<file path="src/rtl/hpd_pkg.sv">
// Shared types and helpers for the HotPlug Detect monitor.
// Holds the FSM state encoding and the microsecond-to-tick conversion.
package hpd_pkg;

    typedef enum logic [1:0] {
        UNPLUGGED   = 2'b00,
        DEBOUNCE    = 2'b01,
        CONNECTED   = 2'b10,
        LOW_MEASURE = 2'b11
    } hpd_state_e;

    // 64-bit arithmetic so large clock rates times long intervals cannot overflow.
    function automatic longint us_to_ticks(input longint clk_hz, input longint us);
        return (clk_hz * us) / longint'(1_000_000);
    endfunction

endpackage

</file>
<file path="src/rtl/hpd_sync.sv">
// Multi-flop synchroniser for a slow asynchronous pin; shared by the pin monitors.
// Output is the pin delayed by STAGES clocks, cleared asynchronously on reset.
module hpd_sync #(
    parameter int STAGES = 2
) (
    input  logic clk,
    input  logic rst_n,
    input  logic pin,
    output logic level
);

    logic [STAGES-1:0] chain;

    always_ff @(posedge clk or negedge rst_n) begin
        if (!rst_n) chain <= '0;
        else        chain <= {chain[STAGES-2:0], pin};
    end

    assign level = chain[STAGES-1];

endmodule

</file>
<file path="src/rtl/hpd_monitor.sv">
// HotPlug Detect monitor: debounces plug-in, classifies low excursions as
// glitch / IRQ_HPD / unqualified / unplug, and rate-limits granted IRQs.
module hpd_monitor
    import hpd_pkg::*;
#(
    parameter int CLK_FREQ       = 100_000,
    parameter int PLUG_US        = 100_000,
    parameter int IRQ_MIN_US     = 500,
    parameter int IRQ_MAX_US     = 1_000,
    parameter int UNPLUG_US      = 2_000,
    parameter int IRQ_SPACING_US = 2_000,
    parameter int SYNC_STAGES    = 2
) (
    input  logic       clk,
    input  logic       rst_n,
    input  logic       hpd_signal,
    output logic       hpd_detect,
    output logic       hpd_irq,
    output logic       hpd_irq_drop,
    output logic       hpd_unplug,
    output logic [1:0] hpd_state
);

    localparam longint PLUG_T    = us_to_ticks(CLK_FREQ, PLUG_US);
    localparam longint IRQ_MIN_T = us_to_ticks(CLK_FREQ, IRQ_MIN_US);
    localparam longint IRQ_MAX_T = us_to_ticks(CLK_FREQ, IRQ_MAX_US);
    localparam longint UNPLUG_T  = us_to_ticks(CLK_FREQ, UNPLUG_US);
    localparam longint SPC_T     = us_to_ticks(CLK_FREQ, IRQ_SPACING_US);

    localparam longint CNT_MAX = (PLUG_T > UNPLUG_T) ? PLUG_T : UNPLUG_T;
    localparam int     CNT_W   = $clog2(CNT_MAX + 1);
    localparam int     SPC_W   = (SPC_T < 1) ? 1 : $clog2(SPC_T + 1);

    // "cnt+1 reaches X" is evaluated as cnt >= X-1 to keep compares at counter width.
    localparam logic [CNT_W-1:0] PLUG_LIM  = CNT_W'((PLUG_T > 0) ? PLUG_T - 1 : 0);
    localparam logic [CNT_W-1:0] UNP_LIM   = CNT_W'(UNPLUG_T - 1);
    localparam logic [CNT_W-1:0] IRQ_MIN_C = CNT_W'(IRQ_MIN_T);
    localparam logic [CNT_W-1:0] IRQ_MAX_C = CNT_W'(IRQ_MAX_T);
    localparam logic [CNT_W-1:0] CNT_SAT   = CNT_W'(CNT_MAX);
    localparam logic [SPC_W-1:0] SPC_SAT   = SPC_W'(SPC_T);

    if (!(IRQ_MIN_T >= 1 && IRQ_MIN_T <= IRQ_MAX_T && IRQ_MAX_T < UNPLUG_T && SYNC_STAGES >= 2))
    begin : g_bad_params
        $error("hpd_monitor: invalid timing or synchroniser parameters");
    end

    logic             hpd_sync;
    hpd_state_e       state, state_nxt;
    logic [CNT_W-1:0] cnt, cnt_nxt, cnt_inc;
    logic [SPC_W-1:0] spc, spc_nxt;
    logic             detect_nxt, irq_nxt, drop_nxt, unplug_nxt, spc_ok;

    hpd_sync #(.STAGES(SYNC_STAGES)) u_sync (
        .clk   (clk),
        .rst_n (rst_n),
        .pin   (hpd_signal),
        .level (hpd_sync)
    );

    assign cnt_inc = (cnt == CNT_SAT) ? cnt : cnt + CNT_W'(1);
    assign spc_ok  = (spc >= SPC_SAT);

    always_comb begin
        state_nxt  = state;
        cnt_nxt    = cnt;
        detect_nxt = hpd_detect;
        irq_nxt    = 1'b0;
        drop_nxt   = 1'b0;
        unplug_nxt = 1'b0;
        case (state)
            UNPLUGGED: if (hpd_sync) begin
                state_nxt = DEBOUNCE;
                cnt_nxt   = CNT_W'(1);
            end
            DEBOUNCE: begin
                if (!hpd_sync) state_nxt = UNPLUGGED;
                else if (cnt >= PLUG_LIM) begin
                    state_nxt  = CONNECTED;
                    detect_nxt = 1'b1;
                end else cnt_nxt = cnt_inc;
            end
            CONNECTED: if (!hpd_sync) begin
                state_nxt = LOW_MEASURE;
                cnt_nxt   = CNT_W'(1);
            end
            LOW_MEASURE: begin
                if (!hpd_sync) begin
                    if (cnt >= UNP_LIM) begin
                        state_nxt  = UNPLUGGED;
                        detect_nxt = 1'b0;
                        unplug_nxt = 1'b1;
                    end else cnt_nxt = cnt_inc;
                end else begin
                    // Pin came back: cnt is the completed low length.
                    state_nxt = CONNECTED;
                    if (cnt >= IRQ_MIN_C && cnt <= IRQ_MAX_C) begin
                        if (spc_ok) irq_nxt  = 1'b1;
                        else        drop_nxt = 1'b1;
                    end
                end
            end
            default: state_nxt = UNPLUGGED;
        endcase

        spc_nxt = spc;
        if (irq_nxt)            spc_nxt = SPC_W'(1);
        else if (spc < SPC_SAT) spc_nxt = spc + SPC_W'(1);
    end

    always_ff @(posedge clk or negedge rst_n) begin
        if (!rst_n) begin
            state        <= UNPLUGGED;
            cnt          <= '0;
            spc          <= SPC_SAT;
            hpd_detect   <= 1'b0;
            hpd_irq      <= 1'b0;
            hpd_irq_drop <= 1'b0;
            hpd_unplug   <= 1'b0;
        end else begin
            state        <= state_nxt;
            cnt          <= cnt_nxt;
            spc          <= spc_nxt;
            hpd_detect   <= detect_nxt;
            hpd_irq      <= irq_nxt;
            hpd_irq_drop <= drop_nxt;
            hpd_unplug   <= unplug_nxt;
        end
    end

    assign hpd_state = state;

endmodule

</file>
<file path="config.mk">
export PLATFORM = ihp-sg13g2
export DESIGN_NAME = hpd_monitor
export DESIGN_NICKNAME = d
export VERILOG_FILES = /design/src/rtl/hpd_pkg.sv /design/src/rtl/hpd_sync.sv /design/src/rtl/hpd_monitor.sv
export SDC_FILE = /design/constraint.sdc
export NUM_CORES = 1
export LEC_CHECK = 0
export BUFFER_PORTS_ARGS = -buffer_cell sg13g2_buf_2
export CAP_MARGIN = 20
export CORE_MARGIN = 22
export CORE_UTILIZATION = 60
export CTS_CLUSTER_DIAMETER = 200
export DETAILED_ROUTE_END_ITERATION = 6
export HOLD_SLACK_MARGIN = 0.06
export PLACE_DENSITY = 0.82
export SLEW_MARGIN = 20
export SYNTH_ARGS = -nofsm -noshare
export SYNTH_HDL_FRONTEND = slang
export SYNTH_HIERARCHICAL = 1
export SYNTH_SLANG_ARGS = --single-unit
</file>
<file path="constraint.sdc">
create_clock -name clk -period 1.93 [get_ports clk]
set_clock_uncertainty 0.15 [all_clocks]
set_input_delay 0.0965 -clock clk [delete_from_list [all_inputs] [get_ports clk]]
set_output_delay 0.0965 -clock clk [all_outputs]
set_load 0.005 [all_outputs]
</file>
# [After elaboration in Yosys (flattened, before gate mapping)]
# Cells that the tools add are included.
[op_classes] addsub=2 n_lt_le_gt_ge=6 n_eq_ne=14 muxes=33 n_reduce_logical=7
[op_table] cell="14-bit two-way mux" n=7
[op_table] cell="14-bit case mux with 4 select lines" n=1
[op_table] cell="8-bit two-way mux" n=2
[op_table] cell="1-bit two-way mux" n=15
[op_table] cell="14-bit by 1-bit adder with 14-bit output (second input constant)" n=1
[op_table] cell="14-bit == test (second input constant)" n=1
[op_table] cell="14-bit greater-or-equal comparator (second input constant)" n=1
[op_table] cell="14-bit by 6-bit greater-or-equal comparator with 1-bit output (second input constant)" n=1
[op_table] cell="14-bit by 8-bit greater-or-equal comparator with 1-bit output (second input constant)" n=1
[op_table] cell="14-bit by 7-bit <= comparator with 1-bit output (second input constant)" n=1
[op_table] cell="2-bit two-way mux" n=6
[op_table] cell="2-bit != test (second input constant)" n=6
[op_table] cell="8-bit by 1-bit adder with 8-bit output (second input constant)" n=1
[op_table] cell="8-bit greater-or-equal comparator (second input constant)" n=1
[op_table] cell="8-bit < comparator (second input constant)" n=1
[op_table] cell="2-bit case mux with 4 select lines" n=1
[op_table] cell="6-bit AND reduction" n=1
[op_table] cell="5-bit AND reduction" n=1
[op_table] cell="2-bit == test (second input constant)" n=2
[op_table] cell="2-bit by 1-bit != test with 1-bit output (second input constant)" n=2
[op_table] cell="4-bit AND reduction" n=1
[op_table] cell="2-bit nonzero test" n=2
[op_table] cell="3-bit by 2-bit != test with 1-bit output (second input constant)" n=1
[op_table] cell="3-bit != test (second input constant)" n=1
[op_table] cell="4 further kinds" n=4
[totals] register_bits=30 input_bits=3

# [Logic depth before layout (Yosys ltp)]
# Gate-level depths: netlist (run 1).
[logic_depth] word_depth=6 depth_mapped=8 mapped_depth_nobuf=6

# [Hierarchy]
# The synthesis (run 1) kept the hierarchy.
[by_module_without_submodules] mod="hpd_monitor" instances=1 cells_each=189 area_per_inst_um2=2915.7
[by_module_without_submodules] mod="hpd_sync" instances=1 cells_each=2 area_per_inst_um2=98.0

# [Worst setup path after synthesis (run 1)]
# Ideal clock, no wire load.
[synth_timing] path_type="reg2reg" start="reg cnt[4]" end="reg cnt[12]" setup_time_ns=0.118 arrival_time_ns=1.115 setup_slack_ns=0.547 path_stages_with_launch=8 n_path_buf=1 path_cell_list="dfrbpq_1 > nor4_2 > a21o_1 > a21oi_2 > nor4_2 > buf_2 > nand4_1 > mux2_1"
[synth_via] elab_chain_cells=5 word_cells_on_any_way=13 cone_classes="add/sub (1); order compare (2); eq/ne (3); mux (6); reduce/logical (1)"
[synth_rtl] item="start: declaration" line_no="hpd_monitor.sv:49" source="logic [CNT_W-1:0] cnt, cnt_nxt, cnt_inc;"
[synth_rtl] item="start signal: assignment" line_no="hpd_monitor.sv:121" source="cnt <= cnt_nxt;"
[synth_rtl] item="14-bit by 1-bit adder with 14-bit output / 14-bit == test (equally long branches)" line_no="hpd_monitor.sv:60" source="assign cnt_inc = (cnt == CNT_SAT) ? cnt : cnt + CNT_W'(1);"
[synth_rtl] item="14-bit two-way mux" line_no="hpd_monitor.sv:60"
[synth_rtl] item="14-bit two-way mux (on tied branches)" line_no="hpd_monitor.sv:88, hpd_monitor.sv:77"
[synth_rtl] item="14-bit two-way mux (on tied branches)" line_no="hpd_monitor.sv:87, hpd_monitor.sv:76"
[synth_rtl] item="14-bit case mux with 4 select lines" line_no="hpd_monitor.sv:70" source="case (state)"
# Parallel ways exist; a longest one is shown, timed or not. The select of a mux whose other input is x is not followed.
# A chain may end at the register's enable or synchronous reset.

# [Worst setup path after layout (run 1)]
[layout_timing] start="reg cnt[1]" end="reg cnt[10]"
# Same word-level chain as after synthesis.

==> results of run 1 <==
-- through the flow --
step	hold slack (ns)	worst slack (ns)	std cells	total power [mW]	util, %
5_1_grt	0.171	0.197	220	1.41	68.9
4_1_cts	0.154	0.294	220	1.36	68.9
6_report	0.152	0.291	220	1.35	68.9
2_1_floorplan	-0.0213	0.547	191	1.01	-
3_3_place_gp	0.0381	0.386	206	1.03	64.9
3_5_place_dp	0.0398	0.302	206	1.03	64.9
-- metal layers --
metal | part of all wire, % | GRT usage, %
Metal2 | 55 | 14.6
Metal5 | 0 | 0
Metal4 | 3.6 | 0
Metal3 | 41 | 7.86
-- Yosys cell counts, types with 2 or more instances --
library cell / count
nor3_1: 8
nor4_1: 3
a21oi_1: 11
nand2_1: 15
buf_2: 4
inv_1: 9
a21o_1: 4
o21ai_1: 17
nand3b_1: 2
and4_1: 2
mux2_1: 9
nand3_1: 17
buf_4: 2
nor2_1: 22
buf_1: 3
nand2b_1: 10
dfrbpq_1: 30
nor4_2: 2
nor2b_1: 6
nand4_1: 9
-- worst paths after layout --
kind	start	endpoint
worst max-delay path	cnt[1]	cnt[10]
worst min-delay path	hpd_detect	hpd_detect
worst max register to register	cnt[1]	cnt[10]
worst min register to register	hpd_detect	hpd_detect
max in group asynchronous	rst_n	cnt[2]
min in group asynchronous	rst_n	u_sync/chain[0]
-- logic make-up (layout without fill, tap and decap cells) --
family | count (synthesis) | count (layout) | share of synthesized area (%)
AO/OA/AOI/OAI | 33 | 33 | 10.6
XOR/XNOR | 1 | 1 | 0.482
flip-flops | 30 | 30 | 48.8
buffers and inverters | 18 | 47 | 4.52
AND/OR/NAND/NOR | 100 | 100 | 30.2
multiplexers | 9 | 9 | 5.42
-- power groups by stage --
stage | Clock [mW] | Combinational [mW] | Sequential, mW
final | 0.320 | 0.118 | 0.911
after CTS | 0.327 | 0.117 | 0.911
after floorplan | 0 | 0.107 | 0.903
after global placement | 0 | 0.109 | 0.919
after detailed placement | 0 | 0.113 | 0.920
after global routing | 0.361 | 0.133 | 0.914
-- final cells by class --
| type | instances | area [um2] |
|---|---|---|
| clock buffers | 9 | 131 |
| clock inverters | 2 | 10.9 |
| fillers | 239 | 1500 |
| inverters | 9 | 49.0 |
| multi-input cells | 143 | 1410 |
| flip-flops and latches | 30 | 1470 |
| repair buffers | 27 | 238 |
-- worst reg2reg max path, stage by stage, from the launching register on --
cell	delay (ns)
dfrbpq_1	0.20
buf_1	0.14
nand3_1	0.12
a21oi_1	0.13
nor4_2	0.28
buf_1	0.19
nand4_1	0.16
mux2_1	0.16
-- state kept, by name, summed over array words and instances (netlist names) --
signal and count:
cnt 14, spc 8, hpd_state 2, u_sync/chain 2
hpd_detect 1, hpd_irq 1, hpd_irq_drop 1, hpd_unplug 1
-- timing repair --
item	CTS	global route
setup buffers	0	0
gates resized for setup	0	0
hold buffers	3	0
endpoints found under the hold margin	6	0
==> metrics.yaml, run 1 <==
floorplanning:
  die_area_um2: 13200
  num_rows: 18
  io_pins: 9
  taps: 0
  start_util_pct: 62.8
  coreArea_um2: 4800
  die_h_um: 115
  die_w_um: 115
run_status:
  status: "finished, final reports clean"
global_routing:
  track_usage_pct: 5.40
  grt-ovfl-total: 0
  grt_pass1_vias: 1322
  grt_max_degree: 9
  antenna_found_initial: 0
  grt_pass1_wl_um: 7640
clocking:
  cts_tree: "built"
  cts_made_buffers: 9
  clkTransAtPathRegs_ns: 0.04
  htreeDepth: 3
  cts.sinks: 30
  clock_path_buffers: 2
  insertion_delay_ns: 0.22
  cts-root-buf: "buf_4"
place:
  port_buffers: 8
  dp_hpwl_um: 3510
  place_area_um2: 3120
  place.gp.congestion: 0.490
routing:
  drt_first_pass_iters: 4
  num_vias: 1400
  drc: 0
  avgRoutedWirePerCell_um: 21.1
  detail-route-antenna-nets: 0
  metal2_length_um: 2560
  via_per_inst: 6.36
  wl_metal3_um: 1920
  routed_wl_um: 4650
  metal4_wirelength_um: 168
  dr.first_iter.drc_count: 125
layout:
  final_common_cell: "dfrbpq_1"
  syn2layout_area_growth_pct: 9.69
  drive_above_1_share_pct: 9.55
  mostFrequentLayoutCells: "dfrbpq_1 (30), nor2_1 (22), o21ai_1 (17), nand3_1 (17), buf_1 (16)"
  final_area_um2: 3310
  n_antenna_cell: 0
  nets: 223
synth:
  synth_top_cell_area_share_pct: 48.8
  netlist_area_um2: 3010
  yosys.area.top_type: "dfrbpq_1"
  synth_cell_types: 26
  yosysWarnings: 4
  ys_seq_area_share_pct: 48.8
  synth_flop_cell: "dfrbpq_1"
  synthCells: 191
  synth_fp_nets: 194
  ys_top_cells_by_area: "dfrbpq_1 (49%), mux2_1 (5.4%), nor2_1 (5.3%)"
  avgSynthCellArea_um2: 15.8
  yosys_register_bits: 30
worst_setup_path:
  slowest_delay_ns: 0.28
  crit_family: "simple AND/OR/NAND/NOR gates"
  cp.arrival_ns: 1.59
  critPathKind: "flip-flop to flip-flop"
  endpoint_kind: "flip-flop"
  path_depth: 7
  r2r_slack_ns: 0.29
  worstPathRequired_ns: 1.88
  ff2ff_path_depth: 7
  cp-start-kind: "flip-flop"
  crit_chain: "buf_1 -> nand3_1 -> a21oi_1 -> nor4_2 -> buf_1 -> nand4_1 -> mux2_1"
  worst-path-buf-inv: 2
  crit_top_cell: "buf_1"
  critPathMaxFanout: 8
  cp_slowest_cell: "nor4_2"
sta:
  relSlewSlack_pct: 87.7
  slew_viol_final: 0
  setup_tns_ns: 0
  tightestPinTransition_ns: 0.309
  period_minus_slack_ns: 1.64
  drv_fanout: 0
  hold_violations: 0
  min_period_over_period_pct: 84.9
  finalSetupViolCount: 0
  fmax_mhz: 610
  rsz0062_at_grt: "no"
pwr:
  vdd_drop_max_mv: 2.07
  leakagePower_nw: 109
  switching_share_pct: 17.8
  power.density_nw_per_um2: 408
  p_sw_uw: 241
  pwr-share-comb_pct: 8.7
  clockPowerShare_pct: 23.7
  internal-power_mw: 1.11
  pwr-share-seq_pct: 67.5
hold_path:
  hold_path_depth: 2
  worstHoldPathType: "flip-flop to flip-flop"
run:
  max_cap_viol_count: 0
Power figures use the tool's default switching activity.
==> run 2, diff against run 1 <==
- ABC_AREA: not set -> 1
- CORE_UTILIZATION: 60 -> 54
- PLACE_DENSITY: 0.82 -> 0.78
- clock period: 1.93 -> 1.4 ns (I/O delays scaled with it)
==> run 2 against run 1 <==
Net effect:
- final cell count rose by 16%
- die area is 4.9% higher
- worst setup slack got worse by 0.22 ns
- via count is 2.4% higher
- global-route usage fell by 0.48 points
- clock-buffer cell count unchanged
- sequential power increased by 45%
- power grew 67%
- critical endpoint is now cnt[11]
- highest routed layer unchanged
==> metrics.yaml, run 2 <==
synth:
  synth_xor_area_share_pct: 1.49  # +1.0 points
  synth_flop_cell: "dfrbpq_1"
  yosys.area.top_type: "dfrbpq_1"
  synth_cell_types: 26  # unchanged
  synth_compound_area_share_pct: 9.91  # -0.68 points
  yosys_register_bits: 30  # unchanged
  synth-simple-area-share_pct: 32.4  # +2.2 points
  synth.most_common_cell: "nand2_1"
  ys_top_cells_by_area: "dfrbpq_1 (50%), nand2_1 (11%), nor2_1 (9.2%)"
  netlist_area_um2: 2930  # -2.8%
  synth_fp_nets: 209  # +7.7%
  avgSynthCellArea_um2: 14.2  # -9.9%
  yosysWarnings: 4  # unchanged
  synthTopCellsByCount: "nand2_1 (44), nor2_1 (37), dfrbpq_1 (30)"
  synthMuxAreaShare_pct: 0.620  # -4.8 points
  synth_comb_area_leader: "simple AND/OR/NAND/NOR gates"
  ys_seq_area_share_pct: 50.2  # +1.4 points
  synth_top_cell_area_share_pct: 50.2  # +1.4 points
  synthCells: 206  # +7.9%
pwr:
  pwr-share-comb_pct: 21.8  # +13 points
  power.density_nw_per_um2: 651  # +59%
  leakagePower_nw: 129  # +18%
  clockPowerShare_pct: 19.4  # -4.3 points
  p_sw_uw: 536  # +120%
  pwr-share-seq_pct: 58.8  # -8.7 points
  internal-power_mw: 1.71  # +54%
  vdd_drop_max_mv: 6.28  # +200%
  switching_share_pct: 23.8  # +6.0 points
worst_setup_path:
  endpoint_kind: "flip-flop"
  slowest_delay_ns: 0.20  # -0.08 ns
  ff2ff_path_depth: 10  # +3
  worstSetupEndpoint: "cnt[11]"
  crit_family: "simple AND/OR/NAND/NOR gates"
  path_depth: 10  # +3
  worstPathRequired_ns: 1.33  # -0.55 ns
  crit_top_cell: "nor2_2"
  crit_chain: "nor2_1 -> nand3_1 -> nor2_2 -> a21oi_2 -> nor2_2 -> nand2_2 -> inv_2 -> buf_4 -> nand2_1 -> o21ai_1"
  cp-start-kind: "flip-flop"
  r2r_slack_ns: 0.07  # -0.22 ns
  critPathKind: "flip-flop to flip-flop"
  cp_slowest_cell: "dfrbpq_2"
  worst-path-buf-inv: 2  # unchanged
  cp.arrival_ns: 1.26  # -0.33 ns
  crit_start: "cnt[10]"
  reg2reg_to: "cnt[11]"
  r2r-start: "cnt[10]"
  critPathMaxFanout: 6  # -2
sta:
  period_minus_slack_ns: 1.33  # -0.309 ns
  min_period_over_period_pct: 94.9  # +10 points
  hold_violations: 0  # unchanged
  slew_viol_final: 0  # unchanged
  relSlewSlack_pct: 90.5  # +2.8 points
  drv_fanout: 0  # unchanged
  finalSetupViolCount: 0  # unchanged
  tightestPinTransition_ns: 0.237  # -0.0715 ns
  fmax_mhz: 752  # +23%
global_routing:
  grt-ovfl-total: 0  # unchanged
  grt_max_degree: 9  # unchanged
  antenna_found_initial: 0  # unchanged
  track_usage_pct: 4.92  # -0.48 points
  grt_pass1_wl_um: 7620  # -0.29%
  grt_pass1_vias: 1430  # +8.2%
layout:
  largest-register: "cnt"
  regArea_um2: 1480  # +0.99%
  multi_input_area_um2: 1340  # -4.6%
  fillCellCount: 282  # +18%
  largest_reg_flops: 14  # unchanged
  finish.utilization_pct: 65.5  # -3.4 points
  n_antenna_cell: 0  # unchanged
  drive_above_1_share_pct: 17.6  # +8.0 points
  nets: 259  # +16%
  reg_top3: "cnt x14, spc x8"
  mostFrequentLayoutCells: "nand2_1 (42), nor2_1 (34), buf_1 (27)"
  syn2layout_area_growth_pct: 17.9
  final_area_um2: 3450  # +4.4%
  final_common_cell: "nand2_1"
clocking:
  cts.sinks: 30  # unchanged
  cts-root-buf: "buf_4"
  insertion_delay_ns: 0.21  # about the same
  htreeDepth: 3  # unchanged
  cts_made_buffers: 9  # unchanged
  clock_path_buffers: 2  # unchanged
  cts_tree: "built"
  clkTransAtPathRegs_ns: 0.04  # about the same
routing:
  routed_wl_um: 4700  # +1.2%
  detail-route-antenna-nets: 0  # unchanged
  dr.first_iter.drc_count: 63  # -50%
  num_vias: 1433  # +2.4%
  wl_metal3_um: 2060  # +7.5%
  metal2_length_um: 2450  # -4.2%
  via_per_inst: 5.60  # -12%
  drc: 0  # unchanged
  avgRoutedWirePerCell_um: 18.4  # -13%
  metal4_wirelength_um: 189  # +13%
  drt_first_pass_iters: 4  # unchanged
floorplanning:
  num_rows: 19  # +1
  coreArea_um2: 5270  # +9.9%
  die_area_um2: 13800  # +4.9%
  start_util_pct: 55.5  # -7.3 points
  die_w_um: 118  # +2.4%
  die_h_um: 118  # +2.4%
  taps: 0  # unchanged
  io_pins: 9  # unchanged
place:
  place_area_um2: 3140  # +0.82%
  dp_hpwl_um: 3450  # -1.5%
  place.gp.congestion: 0.481  # -1.9%
  port_buffers: 8  # unchanged
hold_path:
  worstHoldPathType: "flip-flop to flip-flop"
run:
  max_cap_viol_count: 0  # unchanged
run_status:
  status: "finished, final reports clean"
-- run 2: cell types whose count changed in the layout (fill, tap and decap cells not counted), moves of 5 or more --
cell / delta
mux2_1: -8
buf_1: +11
nor2b_1: -5
inv_1: +8
nand4_1: -6
nand2b_1: -7
dfrbpq_2: +8
nand2_1: +27
dfrbpq_1: -8
nand3_1: -7
o21ai_1: -5
nor2_1: +12
-- run 2: logic make-up after synthesis --
group / count (synthesis)
DFF: 30
muxes: 1
and+or+nand+nor: 118
AOI/OAI and AO/OA: 31
buffers and inverters: 23
xor gates and xnor gates: 3
-- run 2: power by group through the flow --
stage	sequential, mW	clock (mW)	combinational [mW]
floorplan	1.32	0	0.310
global placement	1.32	0	0.439
detailed placement	1.32	0	0.440
CTS	1.31	0.441	0.465
global route	1.33	0.467	0.554
finish	1.32	0.435	0.490
-- run 2: tightest hold or removal path: stages (launching register included) --
cell and delay (ns):
dfrbpq_1 0.18, nand2_1 0.04, o21ai_1 0.04
-- run 2: how the worst min path moves through the flow --
| stage | start | endpoint | slack (ns) | cells after the start |
|---|---|---|---|---|
| floorplan | hpd_signal | u_sync/chain[0] | -0.05 | 0 |
| global placement | hpd_signal | u_sync/chain[0] | 0.01 | 1 |
| detailed placement | hpd_signal | u_sync/chain[0] | 0.01 | 1 |
| CTS | hpd_detect | hpd_detect | 0.15 | 2 |
| global route | hpd_signal | u_sync/chain[0] | 0.16 | 2 |
| finish | hpd_detect | hpd_detect | 0.15 | 2 |
-- run 2: area by class of cell --
type | count | share of cell area, %
Inverter | 20 | 3.31
Clock buffer | 9 | 3.78
Timing Repair Buffer | 42 | 10.7
Sequential cell | 30 | 43.0
Multi-Input combinational cell | 153 | 38.9
Clock inverter | 2 | 0.315
-- run 2: stage by stage --
| step | setup TNS (ns) | hold WS, ns | setup WS (ns) | cells | total power [mW] |
|---|---|---|---|---|---|
| after floorplan | 0 | -0.0478 | 0.151 | 206 | 1.63 |
| after global placement | 0 | 0.0125 | 0.0385 | 236 | 1.76 |
| after detailed placement | -0.0325 | 0.0119 | -0.0194 | 236 | 1.76 |
| after CTS | 0 | 0.153 | 0.0330 | 251 | 2.22 |
| after global routing | -0.363 | 0.159 | -0.0673 | 256 | 2.35 |
| final | 0 | 0.149 | 0.0707 | 256 | 2.25 |
-- run 2: per-layer routing --
layer	share of wire [%]	vias up	track usage, %
Metal1	-	794	-
Metal2	52	607	12.5
Metal3	44	32	7.73
Metal4	4.0	0	0.0692
Metal5	0	-	0
-- run 2: repair_timing --
| action | 4_1_cts | 5_1_grt |
|---|---|---|
| gates resized for setup | 1 | 20 |
| hold endpoints to repair | 9 | 0 |
| pin swaps | 1 | 7 |
| endpoints found under the setup margin | 6 | 14 |
| hold buffers | 3 | 0 |
| setup buffers | 1 | 6 |
